$ cat src/rtl/mul_pkg.sv
// Shared constants for the 16x16 Wallace-tree multiplier.
// Also provides the row count left after each reduction layer.
package mul_pkg;

  localparam int unsigned MUL_W       = 16;
  localparam int unsigned PROD_W      = 32;
  localparam int unsigned TREE_LAYERS = 6;

  // Rows remaining after `layer` carry-save layers:
  // 3 rows become 2, and 1 or 2 leftover rows pass through.
  function automatic int unsigned rows_at(input int unsigned layer);
    int unsigned n;
    n = MUL_W;
    for (int unsigned k = 0; k < layer; k++) begin
      n = 2 * (n / 3) + (n % 3);
    end
    return n;
  endfunction

endpackage

$ cat src/rtl/wallace_fa.sv
// One-bit full adder: the carry-save cell used by every Wallace reduction layer.
module wallace_fa (
  input  logic a,
  input  logic b,
  input  logic cin,
  output logic s,
  output logic cout
);

  assign s    = a ^ b ^ cin;
  assign cout = (a & b) | (cin & (a ^ b));

endmodule

$ cat src/rtl/wallace_multiplier.sv
// Two-stage unsigned 16x16 -> 32 multiplier: registered operands, an explicit
// Wallace carry-save tree and a ripple carry-propagate adder, then a registered product.
module wallace_multiplier
  import mul_pkg::*;
(
  input  logic              clk,
  input  logic              rst,
  input  logic [MUL_W-1:0]  ain,
  input  logic [MUL_W-1:0]  bin,
  output logic [PROD_W-1:0] p
);

  logic [MUL_W-1:0]  a_q, b_q;
  logic [PROD_W-1:0] p_q, p_d;
  logic [PROD_W-1:0] sum_a, sum_b;

  // lyr[0] holds the partial-product rows, lyr[L] the rows after layer L.
  for (genvar L = 0; L <= TREE_LAYERS; L++) begin : lyr
    localparam int unsigned NO = rows_at(L);
    logic [PROD_W-1:0] r [NO];

    if (L == 0) begin : g_pp
      for (genvar i = 0; i < MUL_W; i++) begin : g_row
        assign r[i] = {{(PROD_W-MUL_W){1'b0}}, a_q & {MUL_W{b_q[i]}}} << i;
      end
    end else begin : g_red
      localparam int unsigned NI = rows_at(L - 1);
      localparam int unsigned G  = NI / 3;

      for (genvar g = 0; g < G; g++) begin : g_csa
        logic [PROD_W-1:0] x, y, z, sm, cr;

        assign x = lyr[L-1].r[3*g];
        assign y = lyr[L-1].r[3*g+1];
        assign z = lyr[L-1].r[3*g+2];

        for (genvar b = 0; b < PROD_W - 1; b++) begin : g_bit
          wallace_fa u_fa (
            .a    (x[b]),
            .b    (y[b]),
            .cin  (z[b]),
            .s    (sm[b]),
            .cout (cr[b+1])
          );
        end

        // Carry out of the top bit is dropped: the tree works modulo 2^32,
        // which is exact because the full product always fits in 32 bits.
        assign sm[PROD_W-1] = x[PROD_W-1] ^ y[PROD_W-1] ^ z[PROD_W-1];
        assign cr[0]        = 1'b0;

        assign r[2*g]   = sm;
        assign r[2*g+1] = cr;
      end

      for (genvar k = 0; k < NI % 3; k++) begin : g_pass
        assign r[2*G+k] = lyr[L-1].r[3*G+k];
      end
    end
  end

  assign sum_a = lyr[TREE_LAYERS].r[0];
  assign sum_b = lyr[TREE_LAYERS].r[1];

  always_comb begin
    logic carry;
    carry = 1'b0;
    p_d   = '0;
    for (int unsigned i = 0; i < PROD_W; i++) begin
      p_d[i] = sum_a[i] ^ sum_b[i] ^ carry;
      carry  = (sum_a[i] & sum_b[i]) | (carry & (sum_a[i] ^ sum_b[i]));
    end
  end

  always_ff @(posedge clk or posedge rst) begin
    if (rst) begin
      a_q <= '0;
      b_q <= '0;
      p_q <= '0;
    end else begin
      a_q <= ain;
      b_q <= bin;
      p_q <= p_d;
    end
  end

  assign p = p_q;

endmodule

$ cat config.mk
export PLATFORM = ihp-sg13g2
export DESIGN_NAME = wallace_multiplier
export DESIGN_NICKNAME = d
export VERILOG_FILES = /design/src/rtl/mul_pkg.sv /design/src/rtl/wallace_fa.sv /design/src/rtl/wallace_multiplier.sv
export SDC_FILE = /design/constraint.sdc
export NUM_CORES = 1
export LEC_CHECK = 0
export ABC_CLOCK_PERIOD_IN_PS = 3290
export BUFFER_PORTS_ARGS = -buffer_cell sg13g2_buf_2
export CORE_ASPECT_RATIO = 1.75
export CORE_MARGIN = 20
export CORE_UTILIZATION = 45
export DETAILED_ROUTE_END_ITERATION = 10
export GPL_TIMING_DRIVEN = 0
export PLACE_DENSITY = 0.64
export SYNTH_ARGS = -nofsm -noshare
export SYNTH_HDL_FRONTEND = slang
export SYNTH_SLANG_ARGS = --single-unit
export TNS_END_PERCENT = 20
$ cat constraint.sdc
create_clock -name clk -period 3.29 [get_ports clk]
set_clock_uncertainty 0.1 [all_clocks]
set_input_delay 0.329 -clock clk [delete_from_list [all_inputs] [get_ports clk]]
set_output_delay 0.329 -clock clk [all_outputs]
set_load 0.05 [all_outputs]
$ cat ihp-sg13g2_excerpts/config.mk
# Some lines of ihp-sg13g2/config.mk
# The design's config.mk overrides what is set with ?=.
export DONT_USE_CELLS += \
sg13g2_lgcp_1 \
sg13g2_sighold \
sg13g2_slgcp_1 \
sg13g2_dfrbp_2
export IO_PLACER_V ?= Metal2
export IO_PLACER_H ?= Metal3
export CORE_MARGIN ?= 17.5
export PLACE_DENSITY ?= 0.65
export MIN_ROUTING_LAYER    ?= Metal2
export MAX_ROUTING_LAYER    ?= Metal5
$ cat ihp-sg13g2_excerpts/tech.lef
# Some lines of ihp-sg13g2/lef/sg13g2_tech.lef
LAYER Metal1
  TYPE ROUTING ;
  DIRECTION HORIZONTAL ;
  PITCH 0.42 ;
  WIDTH 0.16 ;
END Metal1
LAYER Metal2
  TYPE ROUTING ;
  DIRECTION VERTICAL ;
  PITCH 0.48 ;
  WIDTH 0.20 ;
END Metal2
LAYER Metal3
  TYPE ROUTING ;
  DIRECTION HORIZONTAL ;
  PITCH 0.42 ;
  WIDTH 0.20 ;
END Metal3
LAYER Metal4
  TYPE ROUTING ;
  DIRECTION VERTICAL ;
  PITCH 0.48 ;
  WIDTH 0.20 ;
END Metal4
LAYER Metal5
  TYPE ROUTING ;
  DIRECTION HORIZONTAL ;
  PITCH 0.42 ;
  WIDTH 0.20 ;
END Metal5
# Some lines of ihp-sg13g2/lef/sg13g2_stdcell.lef
SITE CoreSite
  CLASS CORE ;
  SIZE 0.48 BY 3.78 ;
END CoreSite
$ cat ihp-sg13g2_excerpts/setRC.tcl
# Some lines of ihp-sg13g2/setRC.tcl
# Resistance in kohm and capacitance in pF, per um of wire. Final timing uses extracted values instead.
set_layer_rc -layer Metal2 -resistance 2.53519E-03 -capacitance 1.69121E-04
set_layer_rc -layer Metal3 -resistance 1.54329E-03 -capacitance 1.82832E-04
set_layer_rc -layer Metal4 -resistance 6.31424E-04 -capacitance 1.66454E-04
set_layer_rc -layer Metal5 -resistance 6.84051E-04 -capacitance 8.57431E-05
set_wire_rc -signal -resistance 2.07259E-03 -capacitance 1.73072E-04
set_wire_rc -clock -resistance 2.48603E-03 -capacitance 1.44812E-04
$ cat ihp-sg13g2_excerpts/cells.lib
/* Excerpt of the cell library that the flow read, with its values unchanged. It holds, for a
   selection of cell families, the type with the most instances after synthesis of run 1. It also
   covers part of the worst setup path after synthesis of run 1. Some of that path's arcs have their
   delay table, in full. Other cells, attributes and tables are omitted. */
/* ihp-sg13g2/lib/sg13g2_stdcell_typ_1p20V_25C.lib */
library (sg13g2_stdcell_typ_1p20V_25C) {
  delay_model : table_lookup;
  capacitive_load_unit (1,pf);
  leakage_power_unit : "1pW";
  time_unit : "1ns";
  voltage_unit : "1V";
  nom_temperature : 25;
  nom_voltage : 1.2;
  operating_conditions (sg13g2_stdcell_typ_1p20V_25C) {
    process : 1;
    temperature : 25;
    voltage : 1.2;
  }
  lu_table_template (TIMING_DELAY_7x7ds1) {
    variable_1 : input_net_transition;
    variable_2 : total_output_net_capacitance;
  }
  cell (sg13g2_a21oi_1) {
    area : 9.072;
    cell_leakage_power : 114.477;
    pin (Y) {
      direction : "output";
      function : "!((A1*A2)+B1)";
    }
    pin (A1) {
      direction : "input";
      capacitance : 0.00301392;
    }
    pin (A2) {
      direction : "input";
      capacitance : 0.00304949;
    }
    pin (B1) {
      direction : "input";
      capacitance : 0.00287829;
    }
  }
  cell (sg13g2_a21oi_2) {
    area : 14.5152;
    pin (Y) {
      direction : "output";
      function : "!((A1*A2)+B1)";
      timing () {
        related_pin : "A2";
        timing_sense : negative_unate;
        timing_type : combinational;
        cell_fall (TIMING_DELAY_7x7ds1) {
          index_1 ("0.0186, 0.0966, 0.174, 0.3294, 0.6408, 1.263, 2.5074");
          index_2 ("0.001, 0.0468, 0.078, 0.1296, 0.216, 0.36, 0.6");
          values ( \
            "0.0407251, 0.137925, 0.202065, 0.307787, 0.48467, 0.778815, 1.269", \
            "0.0687005, 0.175312, 0.239961, 0.345859, 0.522582, 0.817359, 1.30722", \
            "0.0866366, 0.20758, 0.274904, 0.381935, 0.558917, 0.853367, 1.34405", \
            "0.11129, 0.26087, 0.336004, 0.449969, 0.630277, 0.925324, 1.41572", \
            "0.144108, 0.344108, 0.436008, 0.566609, 0.763178, 1.06845, 1.56157", \
            "0.187736, 0.467709, 0.587161, 0.751876, 0.984449, 1.32542, 1.84446", \
            "0.247789, 0.635837, 0.80511, 1.02643, 1.32488, 1.7403, 2.3329" \
          );
        }
      }
    }
    pin (A1) {
      direction : "input";
      capacitance : 0.00581304;
    }
    pin (A2) {
      direction : "input";
      capacitance : 0.00608028;
    }
    pin (B1) {
      direction : "input";
      capacitance : 0.00564011;
    }
  }
  cell (sg13g2_buf_4) {
    area : 14.5152;
    pin (X) {
      direction : "output";
      function : "A";
      timing () {
        related_pin : "A";
        timing_sense : positive_unate;
        timing_type : combinational;
        cell_fall (TIMING_DELAY_7x7ds1) {
          index_1 ("0.0186, 0.0966, 0.174, 0.3294, 0.6408, 1.263, 2.5074");
          index_2 ("0.001, 0.0936, 0.156, 0.2592, 0.432, 0.72, 1.2");
          values ( \
            "0.0624446, 0.126646, 0.162059, 0.219971, 0.3164, 0.47678, 0.744084", \
            "0.0998451, 0.165055, 0.200625, 0.258456, 0.354944, 0.515315, 0.782426", \
            "0.124525, 0.191821, 0.227359, 0.285247, 0.381483, 0.541902, 0.809068", \
            "0.159644, 0.231784, 0.267445, 0.325087, 0.421314, 0.581694, 0.848629", \
            "0.206049, 0.287523, 0.324136, 0.381138, 0.476863, 0.636349, 0.903047", \
            "0.260422, 0.356317, 0.393672, 0.451581, 0.546171, 0.704788, 0.970741", \
            "0.316414, 0.433542, 0.476436, 0.536923, 0.632485, 0.792146, 1.05667" \
          );
        }
      }
    }
    pin (A) {
      direction : "input";
      capacitance : 0.00370215;
    }
  }
  cell (sg13g2_nand2_1) {
    area : 7.2576;
    cell_leakage_power : 81.2456;
    pin (Y) {
      direction : "output";
      function : "!(A*B)";
    }
    pin (A) {
      direction : "input";
      capacitance : 0.00288593;
    }
    pin (B) {
      direction : "input";
      capacitance : 0.00297812;
    }
  }
  cell (sg13g2_o21ai_1) {
    area : 9.072;
    cell_leakage_power : 126.64;
    pin (Y) {
      direction : "output";
      function : "!((A1+A2)*B1)";
    }
    pin (A1) {
      direction : "input";
      capacitance : 0.00337155;
    }
    pin (A2) {
      direction : "input";
      capacitance : 0.0033406;
    }
    pin (B1) {
      direction : "input";
      capacitance : 0.00320963;
    }
  }
  cell (sg13g2_xnor2_1) {
    area : 14.5152;
    cell_leakage_power : 194.767;
    pin (Y) {
      direction : "output";
      function : "!(A^B)";
    }
    pin (A) {
      direction : "input";
      capacitance : 0.00562179;
    }
    pin (B) {
      direction : "input";
      capacitance : 0.00508831;
    }
  }
}
# Word level (Yosys, flattened, before mapping)
# Index checks and enable logic that the tools add are counted.
# totals
in_bits	34
reg_bits	64
elab_cells	1243
# classes
n_bitwise	1240
# op_table
cell	count
$xor A1 B1 Y1	501
$and A1 B1 Y1	500
$and A16 B16 Y16	16
$or A1 B1 Y1	223

# Longest topological paths before layout
# Gate-level depths: netlist of run 1.
# logic_depth
depth_word	63
depth_mapped	31
depth_no_buf	23

# Modules after synthesis
# A second synthesis of run 1 with hierarchy kept.
# unflattened
cells_unflattened	2841
area_unflattened_um2	31855.0
# modules_own_cells
module	seq_area_each_um2	area_per_inst_um2	n_inst	cells_each
wallace_fa	0.0	52.6	434	5
wallace_multiplier	3135.3	9019.0	1	671

# Worst setup path after synthesis of run 1
# No wires, ideal clock.
# synth_timing
path_type	flip-flop to flip-flop
start	register a_q[10]
end	register p_q[29], in the netlist p[29]
slack_ns	-0.255
path_buffers	5
arrival_time_ns	3.321
setup_time_ns	0.124
path_stages_with_launch	29
path_cell_list	dfrbpq_1 > buf_16 > buf_16 > buf_16 > a22oi_1 > o21ai_1 > xnor2_1 > xnor2_1 > xnor2_1 > xnor2_1 > xnor2_1 > xor2_1 > or3_2 > and3_2 > o21ai_1 > a22oi_1 > buf_4 > nand2b_2 > or4_1 > o21ai_1 > a21oi_1 > o21ai_1 > a21oi_2 > o21ai_1 > a221oi_1 > buf_4 > o21ai_1 > a21oi_2 > xor2_1
# synth_between
elab_chain_len	52
word_cells_on_any_way	604
cone_classes	bitwise (604)
# synth_lines
element	line	source
start, declared	wallace_multiplier.sv:13	logic [MUL_W-1:0] a_q, b_q;
start signal, assigned	wallace_multiplier.sv:81	a_q <= ain;
$and A16 B16 Y16	wallace_multiplier.sv:24	assign r[i] = {{(PROD_W-MUL_W){1'b0}}, a_q & {MUL_W{b_q[i]}}} << i;
$xor A1 B1 Y1	wallace_fa.sv:10, wallace_fa.sv:11	
$xor A1 B1 Y1	wallace_fa.sv:10	assign s = a ^ b ^ cin;
$xor A1 B1 Y1	wallace_fa.sv:10, wallace_fa.sv:11	
$xor A1 B1 Y1	wallace_fa.sv:10	
$xor A1 B1 Y1	wallace_fa.sv:10, wallace_fa.sv:11	
$xor A1 B1 Y1	wallace_fa.sv:10	
$xor A1 B1 Y1	wallace_fa.sv:10, wallace_fa.sv:11	
(+37 left out)	--	
$and A1 B1 Y1	wallace_multiplier.sv:71	carry = (sum_a[i] & sum_b[i]) | (carry & (sum_a[i] ^ sum_b[i]));
$or A1 B1 Y1	wallace_multiplier.sv:71	
$and A1 B1 Y1	wallace_multiplier.sv:71	
$or A1 B1 Y1	wallace_multiplier.sv:71	
$and A1 B1 Y1	wallace_multiplier.sv:71	
$or A1 B1 Y1 *	wallace_multiplier.sv:71	
$xor A1 B1 Y1 *	wallace_multiplier.sv:70	p_d[i] = sum_a[i] ^ sum_b[i] ^ carry;
net p_d[29]	wallace_multiplier.sv:14	logic [PROD_W-1:0] p_q, p_d;
end signal, assigned	wallace_multiplier.sv:83	p_q <= p_d;
end, declared	wallace_multiplier.sv:14	
# Mark *: on every way through the listed nets, which the timed path passes. The rest lies on a longest branch.

# Final worst setup path of run 1
# layout_timing
start	register b_q[4]
end	register p_q[29], in the netlist p[29]
# layout_between
elab_chain_len	57
word_cells_on_any_way	654
cone_classes	bitwise (654)
# layout_lines
element	line	source
start, declared	wallace_multiplier.sv:13	
start signal, assigned	wallace_multiplier.sv:82	b_q <= bin;
$and A16 B16 Y16 *	wallace_multiplier.sv:24	
$xor A1 B1 Y1	wallace_fa.sv:10, wallace_fa.sv:11	
$xor A1 B1 Y1	wallace_fa.sv:10	
$and A1 B1 Y1	wallace_fa.sv:11	assign cout = (a & b) | (cin & (a ^ b));
$or A1 B1 Y1	wallace_fa.sv:11	
$xor A1 B1 Y1	wallace_fa.sv:10, wallace_fa.sv:11	
$and A1 B1 Y1	wallace_fa.sv:11	
$or A1 B1 Y1	wallace_fa.sv:11	
(+42 left out)	--	
$and A1 B1 Y1 *	wallace_multiplier.sv:71	
$or A1 B1 Y1 *	wallace_multiplier.sv:71	
$and A1 B1 Y1 *	wallace_multiplier.sv:71	
$or A1 B1 Y1 *	wallace_multiplier.sv:71	
$and A1 B1 Y1 *	wallace_multiplier.sv:71	
$or A1 B1 Y1 *	wallace_multiplier.sv:71	
$xor A1 B1 Y1 *	wallace_multiplier.sv:70	
net p_d[29]	wallace_multiplier.sv:14	
# Marks and branches as above.

# The excerpt's cells in the synthesized netlist of run 1
# synth_cell_usage
cell	count	area_um2
nand2_1	362	2627.3
xnor2_1	328	4761.0
o21ai_1	187	1696.5
a21oi_1	116	1052.4
buf_4	21	304.8
a21oi_2	5	72.6
types not in the excerpt (32)	972	12932.8
all cells	1991	23447.3

# Cell delays on the worst setup path before layout of run 1
# No wires, ideal clock.
# synth_launch
path_type	flip-flop to flip-flop
launch_clock_arrival_ns	0.0000
# synth_path_arcs
cell	arc	edges	input_slew_ns	load_cap_pF	cell_delay_ns
dfrbpq_1	CLK->Q	rise->rise	0.0000	0.0173	0.1948
buf_16	A->X	rise->rise	0.0798	0.0264	0.0906
buf_16	A->X	rise->rise	0.0234	0.0447	0.0670
buf_16	A->X	rise->rise	0.0253	0.0295	0.0648
a22oi_1	A1->Y	rise->fall	0.0216	0.0032	0.0549
o21ai_1	A2->Y	fall->rise	0.0460	0.0112	0.1417
xnor2_1	B->Y	rise->rise	0.1473	0.0051	0.1270
xnor2_1	B->Y	rise->rise	0.0922	0.0118	0.1417
xnor2_1	A->Y	rise->rise	0.1338	0.0103	0.1492
xnor2_1	B->Y	rise->rise	0.1280	0.0141	0.1689
xnor2_1	B->Y	rise->rise	0.1560	0.0103	0.1530
xor2_1	B->X	rise->fall	0.1323	0.0057	0.1013
(+5 left out)	--	--	--	--	--
nand2b_2	A_N->Y	fall->fall	0.0252	0.0105	0.1091
or4_1	B->X	fall->fall	0.0469	0.0032	0.1993
o21ai_1	A2->Y	fall->rise	0.0426	0.0093	0.1268
a21oi_1	A2->Y	rise->fall	0.1292	0.0032	0.0910
o21ai_1	A2->Y	fall->rise	0.0515	0.0062	0.1080
a21oi_2	A2->Y	rise->fall	0.1008	0.0089	0.0881
o21ai_1	A1->Y	fall->rise	0.0665	0.0029	0.0981
a221oi_1	A1->Y	rise->fall	0.0696	0.0036	0.0868
buf_4	A->X	fall->fall	0.0757	0.0177	0.1016
o21ai_1	A1->Y	fall->rise	0.0304	0.0062	0.1075
a21oi_2	A2->Y	rise->fall	0.1012	0.0050	0.0793
xor2_1	B->X	fall->fall	0.0434	0.0014	0.0920
# synth_capture
arrival_time_ns	3.3215
t_required_ns	3.0662
slack_ns	-0.2553

==> results.sh, run 1 <==
export IMPL_status="complete, but fails checks"
export IMPL_violations="max-fanout violations, negative setup slack"
export IMPL_min_to="b_q[4]$_DFF_PP0_"
export IMPL_slew_viol_final=0
export IMPL_yosysUniqueCellTypes=38
export IMPL_critPathCaptureType="register"
export IMPL_finalNetCount=2569
export IMPL_yosys_warnings=1
export IMPL_first_pass_iters=4
export IMPL_synth_top_cell_area_share_pct=20.3
export IMPL_hp_class="in -> reg"
export IMPL_tap_cells=0
export IMPL_ant_nets=0
export IMPL_synth_seq_area_share_pct=13.4
export IMPL_port_buffers=65
export IMPL_grt_total_usage_pct=12.3
export IMPL_hold_slack_ps=85.7
export IMPL_required_ps=3290
export IMPL_setup_viol=19
export IMPL_place_hpwl_um=50800
export IMPL_maxCapViolations=0
export IMPL_clock_latency_ps=230
export IMPL_wirelength_um=67500
export IMPL_start_util_pct=45.6
export IMPL_holdCritStartpoint="bin[4]"
export IMPL_p_per_area_nw_per_um2=357
export IMPL_first_global_vias=14400
export IMPL_syn_inst=1991
export IMPL_cts_max_level=4
export IMPL_avgSynthCellArea_um2=11.8
export IMPL_fp_coreArea_um2=51500
export IMPL_rsz0062_at_grt="true"
export IMPL_critPathKind="reg -> reg"
export IMPL_synth_area_leader_cell="xnor2_1"
export IMPL_post_route_drc_count=0
export IMPL_grt_pass1_wl_um=101000
export IMPL_max_vdd_ir_drop_mv=6.60
export IMPL_grt_remaining_overflow=0
export IMPL_power_total_mw=10.8
export IMPL_antenna_found_initial=0
export IMPL_power_leakage_nw=1540
export IMPL_syn_nets=2025
export IMPL_cp_start_kind="register"
export IMPL_r2r_cells=36
export IMPL_r2r_setup_slack_ps=-1340
export IMPL_reg2reg_from="b_q[4]$_DFF_PP0_"
export IMPL_die_area_um2=72700
export IMPL_path_common_cell="o21ai_1"
export IMPL_hold_buffers=0
export IMPL_synthesis_area_um2=23400
export IMPL_finalHoldViolCount=0
export IMPL_fmax_ghz=0.216
export IMPL_cts_buffers=17
export IMPL_dpl_cell_count=2161
export IMPL_min_period_ps=4630
export IMPL_routabilityCongestion=0.515
export IMPL_synth_seq_cells=64
export IMPL_drv_fanout=1
export IMPL_timing_final_ws_setup_ps=-1340
export IMPL_vias_per_cell=6.27
export IMPL_stdcell_count=2533
export IMPL_r2r_end="p[29]$_DFF_PP0_"
export IMPL_cts_clk_slew_worst_paths_ps=30
export IMPL_area_growth_pct=29.2
export IMPL_clock_root_buffer="buf_16"
export IMPL_cts_tree="done"
export IMPL_n_fill_cell=2927
export IMPL_die_height_um=342
export IMPL_pre_cts_ws_ps=-1940
export IMPL_path_max_fanout=8
export IMPL_cts_buffer_depth=2
export IMPL_tightest_slew_ps=498
export IMPL_num_rows=79
export IMPL_slew_headroom_pct=80.2
export IMPL_antenna_diode_count=0
export IMPL_setup_tns_ps=-13550
export IMPL_yosys_top_cells_area="xnor2_1 (20%), dfrbpq_1 (13%), nand2_1 (11%)"
export IMPL_wl_per_cell_um=26.6
export IMPL_fin_crit_sh_pct=141
export IMPL_num_vias=15900
export IMPL_drt_iter0_drc=1366
export IMPL_drive_above_1_share_pct=17.2
export IMPL_max_stage_delay_ps=440
export IMPL_ios=66
export IMPL_critPathSlowestCell="a221oi_1"
export IMPL_critPathArrivalTime_ps=4630
export IMPL_die_x_um=213
export IMPL_grt_max_degree=17
export IMPL_cts_sinks=64
export IMPL_min_path_cells=1
[through the flow]
step           util, %  instance area [µm²]
3_3_place_gp      46.7                24000
5_1_grt           58.9                30300
4_1_cts           57.9                29800
6_report          58.9                30300
3_5_place_dp      48.2                24800
2_1_floorplan        -                23500
[cells in the mapped netlist]
cell,instances
or3_2,1
and2_1,56
o21ai_1,187
buf_2,43
and3_1,23
nand2b_2,1
inv_1,54
and3_2,1
nor2_2,1
nand4_1,55
nor3_1,21
xor2_1,93
nand2b_1,36
buf_8,38
nor4_1,7
mux2_1,5
buf_16,5
a22oi_1,54
or3_1,15
nand3b_1,9
nand2_1,362
nor2b_2,1
buf_4,21
a21oi_2,5
or2_1,40
nand3_1,54
nor3_2,4
a221oi_1,22
and4_1,3
nor2b_1,18
nor4_2,1
nor2_1,108
xnor2_1,328
a21o_1,59
or4_1,3
buf_1,77
dfrbpq_1,64
a21oi_1,116
[repair_timing]
item | CTS | global route
gates cloned | 0 | 0
setup buffers | 368 | 101
pin swaps | 202 | 111
gates resized for setup | 292 | 76
setup endpoints to repair | 22 | 23
[sequential cells by signal (all words and copies together) (netlist names)]
name / count
p: 32
a_q: 16
b_q: 16
[metal layers]
metal,part of all wire [%],vias to the layer above,wire (µm),global-route usage [%]
Metal3,30,1001,20200,12.8
Metal2,54,7107,36200,35.3
Metal4,16,19,11000,4.16
Metal1,-,7753,-,-
Metal5,0.12,-,79,0
[report_power, final]
part	internal, mW	switching [mW]
Combinational	3.81	4.39
Clock	0.744	0.328
Sequential	1.52	0.0308
[cells in the final DEF (no fill, tap or decap), types with 55 or more instances in the layout]
master	count
buf_1	394
nand2_1	331
xnor2_1	328
o21ai_1	187
buf_2	165
nor2_1	100
xor2_1	93
a21oi_1	90
buf_8	87
a21o_1	57
and2_1	55
nand4_1	55
[area by class of cell]
class,count,area [µm²],share of cell area (%)
flip-flops and latches,64,3160,10.4
plain buffers,173,2650,8.75
multi-input cells,1689,18000,59.4
inverters,54,294,0.970
clock buffers,17,771,2.54
repair buffers,536,5440,18.0
[critical path: cells and delay by family, from the launching register on]
| family | cells | cell delay (ps) |
|---|---|---|
| DFF | 1 | 190 |
| buffers and inverters | 13 | 1250 |
| xor gates and xnor gates | 5 | 660 |
| AOI/OAI and AO/OA | 13 | 1690 |
| and+or+nand+nor | 5 | 590 |
[how the worst max path moves through the flow]
stage                            startpoint         endpoint  slack [ps]  depth (start not counted)
after floorplan           a_q[10]$_DFF_PP0_  p[29]$_DFF_PP0_        -230                         28
after global placement    a_q[10]$_DFF_PP0_  p[31]$_DFF_PP0_       -1360                         28
after detailed placement   b_q[3]$_DFF_PP0_  p[31]$_DFF_PP0_       -1940                         32
after CTS                  b_q[8]$_DFF_PP0_  p[29]$_DFF_PP0_       -1050                         30
after global routing       b_q[3]$_DFF_PP0_  p[29]$_DFF_PP0_       -1620                         38
final                      b_q[4]$_DFF_PP0_  p[29]$_DFF_PP0_       -1340                         36
[cells by family after synthesis]
group,after synthesis,share of synthesized area (%)
buf+inv,238,11.4
mux,5,0.387
xor+xnor,421,26.1
compound gates,443,19.1
simple gates,820,29.7
flops,64,13.4
Power figures use the tool's default switching activity.
==> run 2, diff against run 1 <==
- ABC_AREA: not set -> 1
- PLACE_DENSITY: 0.64 -> 0.65
==> run 2 against run 1 <==
Area after synthesis down 17%. Critical endpoint is now p[31]$_DFF_PP0_. Critical path type unchanged. Design area fell by 25%. Register-to-register slack improved by 120 ps. Final cell count fell by 23%. The run still ends with max-fanout violations, negative setup slack unresolved. Critical path depth is 17 higher. Total power is essentially flat. Setup slack better by 120 ps. Global-route usage down 3.3 points.
==> results.sh, run 2 <==
export IMPL_status="complete, but fails checks"
export IMPL_violations="max-fanout violations, negative setup slack"
export IMPL_largest_reg_flops=32
export IMPL_swShare_pct=41.5
export IMPL_power_total_mw=10.8
export IMPL_critPathArrivalTime_ps=4590
export IMPL_seqPwrFrac_pct=15.4
export IMPL_r2r_setup_slack_ps=-1210
export IMPL_antenna_found_initial=0
export IMPL_tap_cells=0
export IMPL_max_stage_delay_ps=230
export IMPL_power_leakage_nw=1330
export IMPL_num_vias=10700
export IMPL_pwr_share_comb_pct=74.9
export IMPL_synth_seq_area_share_pct=16.2
export IMPL_intPower_mw=6.34
export IMPL_die_area_um2=62000
export IMPL_synth_simple_area_share_pct=31.3
export IMPL_min_to="p[0]$_DFF_PP0_"
export IMPL_min_period_ps=4500
export IMPL_max_vdd_ir_drop_mv=14.6
export IMPL_cts_max_level=4
export IMPL_path_common_cell="nand2_2"
export IMPL_synth_compound_area_share_pct=11.3
export IMPL_drt_iter0_drc=557
export IMPL_cp_start_kind="register"
export IMPL_die_height_um=315
export IMPL_port_buffers=65
export IMPL_yosysMostFrequentCell="nand2_1"
export IMPL_layout_common_cells="nand2_1 (332), xor2_1 (219), xnor2_1 (200)"
export IMPL_critPathCaptureType="register"
export IMPL_required_ps=3380
export IMPL_muxShareOfSynthArea_pct=0
export IMPL_place_hpwl_um=33800
export IMPL_grt_pass1_wl_um=63800
export IMPL_synthTopCellsByCount="nand2_1 (343), xor2_1 (219), xnor2_1 (200)"
export IMPL_p_per_area_nw_per_um2=479
export IMPL_hold_slack_ps=355
export IMPL_first_pass_iters=5
export IMPL_grt_max_degree=17
export IMPL_synth_comb_area_leader="XOR/XNOR gates"
export IMPL_synth_xor_area_share_pct=31.4
export IMPL_syn_nets=1727
export IMPL_final_common_cell="nand2_1"
export IMPL_yosys_warnings=1
export IMPL_wl_per_cell_um=21.1
export IMPL_tightest_slew_ps=393
export IMPL_clkPwrFrac_pct=9.8
export IMPL_synth_seq_cells=64
export IMPL_switching_power_mw=4.49
export IMPL_drv_fanout=1
export IMPL_yosysUniqueCellTypes=27
export IMPL_slew_headroom_pct=84.3
export IMPL_slew_viol_final=0
export IMPL_vias_per_cell=5.49
export IMPL_critPathKind="reg -> reg"
export IMPL_fp_coreArea_um2=42000
export IMPL_synthesis_area_um2=19400
export IMPL_r2r_end="p[31]$_DFF_PP0_"
export IMPL_synth_top_cell_area_share_pct=16.4
export IMPL_cts_sinks=64
export IMPL_wirelength_um=41400
export IMPL_num_rows=71
export IMPL_min_path_cells=4
export IMPL_timing_final_ws_setup_ps=-1210
export IMPL_avgSynthCellArea_um2=11.5
export IMPL_cts_buffer_depth=2
export IMPL_yosys_top_cells_area="xor2_1 (16%), dfrbpq_1 (16%), xnor2_1 (15%)"
export IMPL_cts_clk_slew_worst_paths_ps=30
export IMPL_grt_total_usage_pct=8.98
export IMPL_synth_area_leader_cell="xor2_1"
export IMPL_reg2reg_from="b_q[1]$_DFF_PP0_"
export IMPL_post_route_drc_count=0
export IMPL_clock_root_buffer="buf_8"
export IMPL_cts_tree="done"
export IMPL_fin_crit_sh_pct=137
export IMPL_ios=66
export IMPL_antenna_diode_count=0
export IMPL_ant_nets=0
export IMPL_n_fill_cell=2571
export IMPL_drive_above_1_share_pct=13.8
export IMPL_path_max_fanout=8
export IMPL_syn_inst=1693
export IMPL_finalNetCount=1994
export IMPL_r2r_cells=53
export IMPL_hp_class="reg -> reg"
export IMPL_clock_latency_ps=310
export IMPL_cts_buffers=17
export IMPL_setup_viol=16
export IMPL_finalHoldViolCount=0
export IMPL_fmax_ghz=0.222
export IMPL_first_global_vias=9855
export IMPL_setup_tns_ps=-11930
export IMPL_maxCapViolations=0
export IMPL_area_growth_pct=16.5
export IMPL_rsz0062_at_grt="true"
export IMPL_pre_cts_ws_ps=-1550
export IMPL_routabilityCongestion=0.484
export IMPL_holdCritStartpoint="b_q[0]$_DFF_PP0_"
export IMPL_start_util_pct=46.2
export IMPL_die_x_um=197
export IMPL_critPathSlowestCell="xor2_1"
export IMPL_grt_remaining_overflow=0
export IMPL_yosys_most_used_dff="dfrbpq_1"
## run 2: changes by cell type in the layout (fill, tap and decap cells not counted), moves of 53 or more
cell / previous run / this run
a21oi_1: 90 / 145
buf_1: 394 / 149
buf_2: 165 / 96
buf_8: 87 / 16
inv_1: 54 / 165
nand2_2: 31 / 97
nand4_1: 55 / 2
o21ai_1: 187 / 45
xnor2_1: 328 / 200
xor2_1: 93 / 219
## run 2: logic make-up after synthesis
group,after synthesis
AND/OR/NAND/NOR,746
XOR/XNOR,419
buffers and inverters,236
AO/OA/AOI/OAI,228
flip-flops,64
## run 2: worst max-delay path: cells and delay by family (launching register included)
family,cells,cell delay [ps]
DFF,1,210
AOI/OAI and AO/OA,1,120
and+or+nand+nor,37,1770
buffers and inverters,4,310
xor gates and xnor gates,11,1850
## run 2: repair_timing
item                                   4_1_cts  5_1_grt
gates cloned                                 0        0
resized for setup                           30       41
endpoints found under the hold margin       32        0
pin swaps                                   26       48
setup endpoints to repair                   17       19
setup buffers                               79       44
hold buffers                                32        0
## run 2: power groups by stage
stage                     clock (mW)  combinational (mW)  sequential [mW]
after global placement             0                6.33             1.68
after global routing            1.12                8.89             1.67
after detailed placement           0                6.44             1.67
after floorplan                    0                5.26             1.96
after CTS                       1.09                7.65             1.67
final                           1.06                8.11             1.66
## run 2: metal layers
| layer | wire length [µm] | track usage [%] | part of all wire [%] |
|---|---|---|---|
| Metal5 | 0 | 0 | 0 |
| Metal4 | 2950 | 0.750 | 7.1 |
| Metal3 | 12200 | 9.73 | 29 |
| Metal2 | 26200 | 27.7 | 63 |
## run 2: layout make-up
class	instances	area (µm²)	share of cell area [%]
inverter	171	942	4.17
buffer	62	893	3.95
timing repair buffer	251	2460	10.9
multi-input combinational	1393	14400	63.8
clock buffer	17	749	3.32
sequential	64	3140	13.9
## run 2: through the flow
| stage | area [µm²] | instances | utilization (%) |
|---|---|---|---|
| 2_1_floorplan | 19400 | 1693 | - |
| 3_3_place_gp | 20000 | 1758 | 47.6 |
| 3_5_place_dp | 20300 | 1802 | 48.3 |
| 4_1_cts | 22200 | 1927 | 52.9 |
| 5_1_grt | 22600 | 1958 | 53.8 |
| 6_report | 22600 | 1958 | 53.8 |
## run 2: how the worst max path moves through the flow
stage	startpoint	endpoint	slack, ps	cells after the start
after floorplan	b_q[0]$_DFF_PP0_	p[31]$_DFF_PP0_	-680	56
after global placement	b_q[0]$_DFF_PP0_	p[31]$_DFF_PP0_	-1250	51
after detailed placement	b_q[1]$_DFF_PP0_	p[31]$_DFF_PP0_	-1550	49
after CTS	b_q[0]$_DFF_PP0_	p[31]$_DFF_PP0_	-1180	54
after global routing	b_q[0]$_DFF_PP0_	p[31]$_DFF_PP0_	-1660	56
final	b_q[1]$_DFF_PP0_	p[31]$_DFF_PP0_	-1210	53
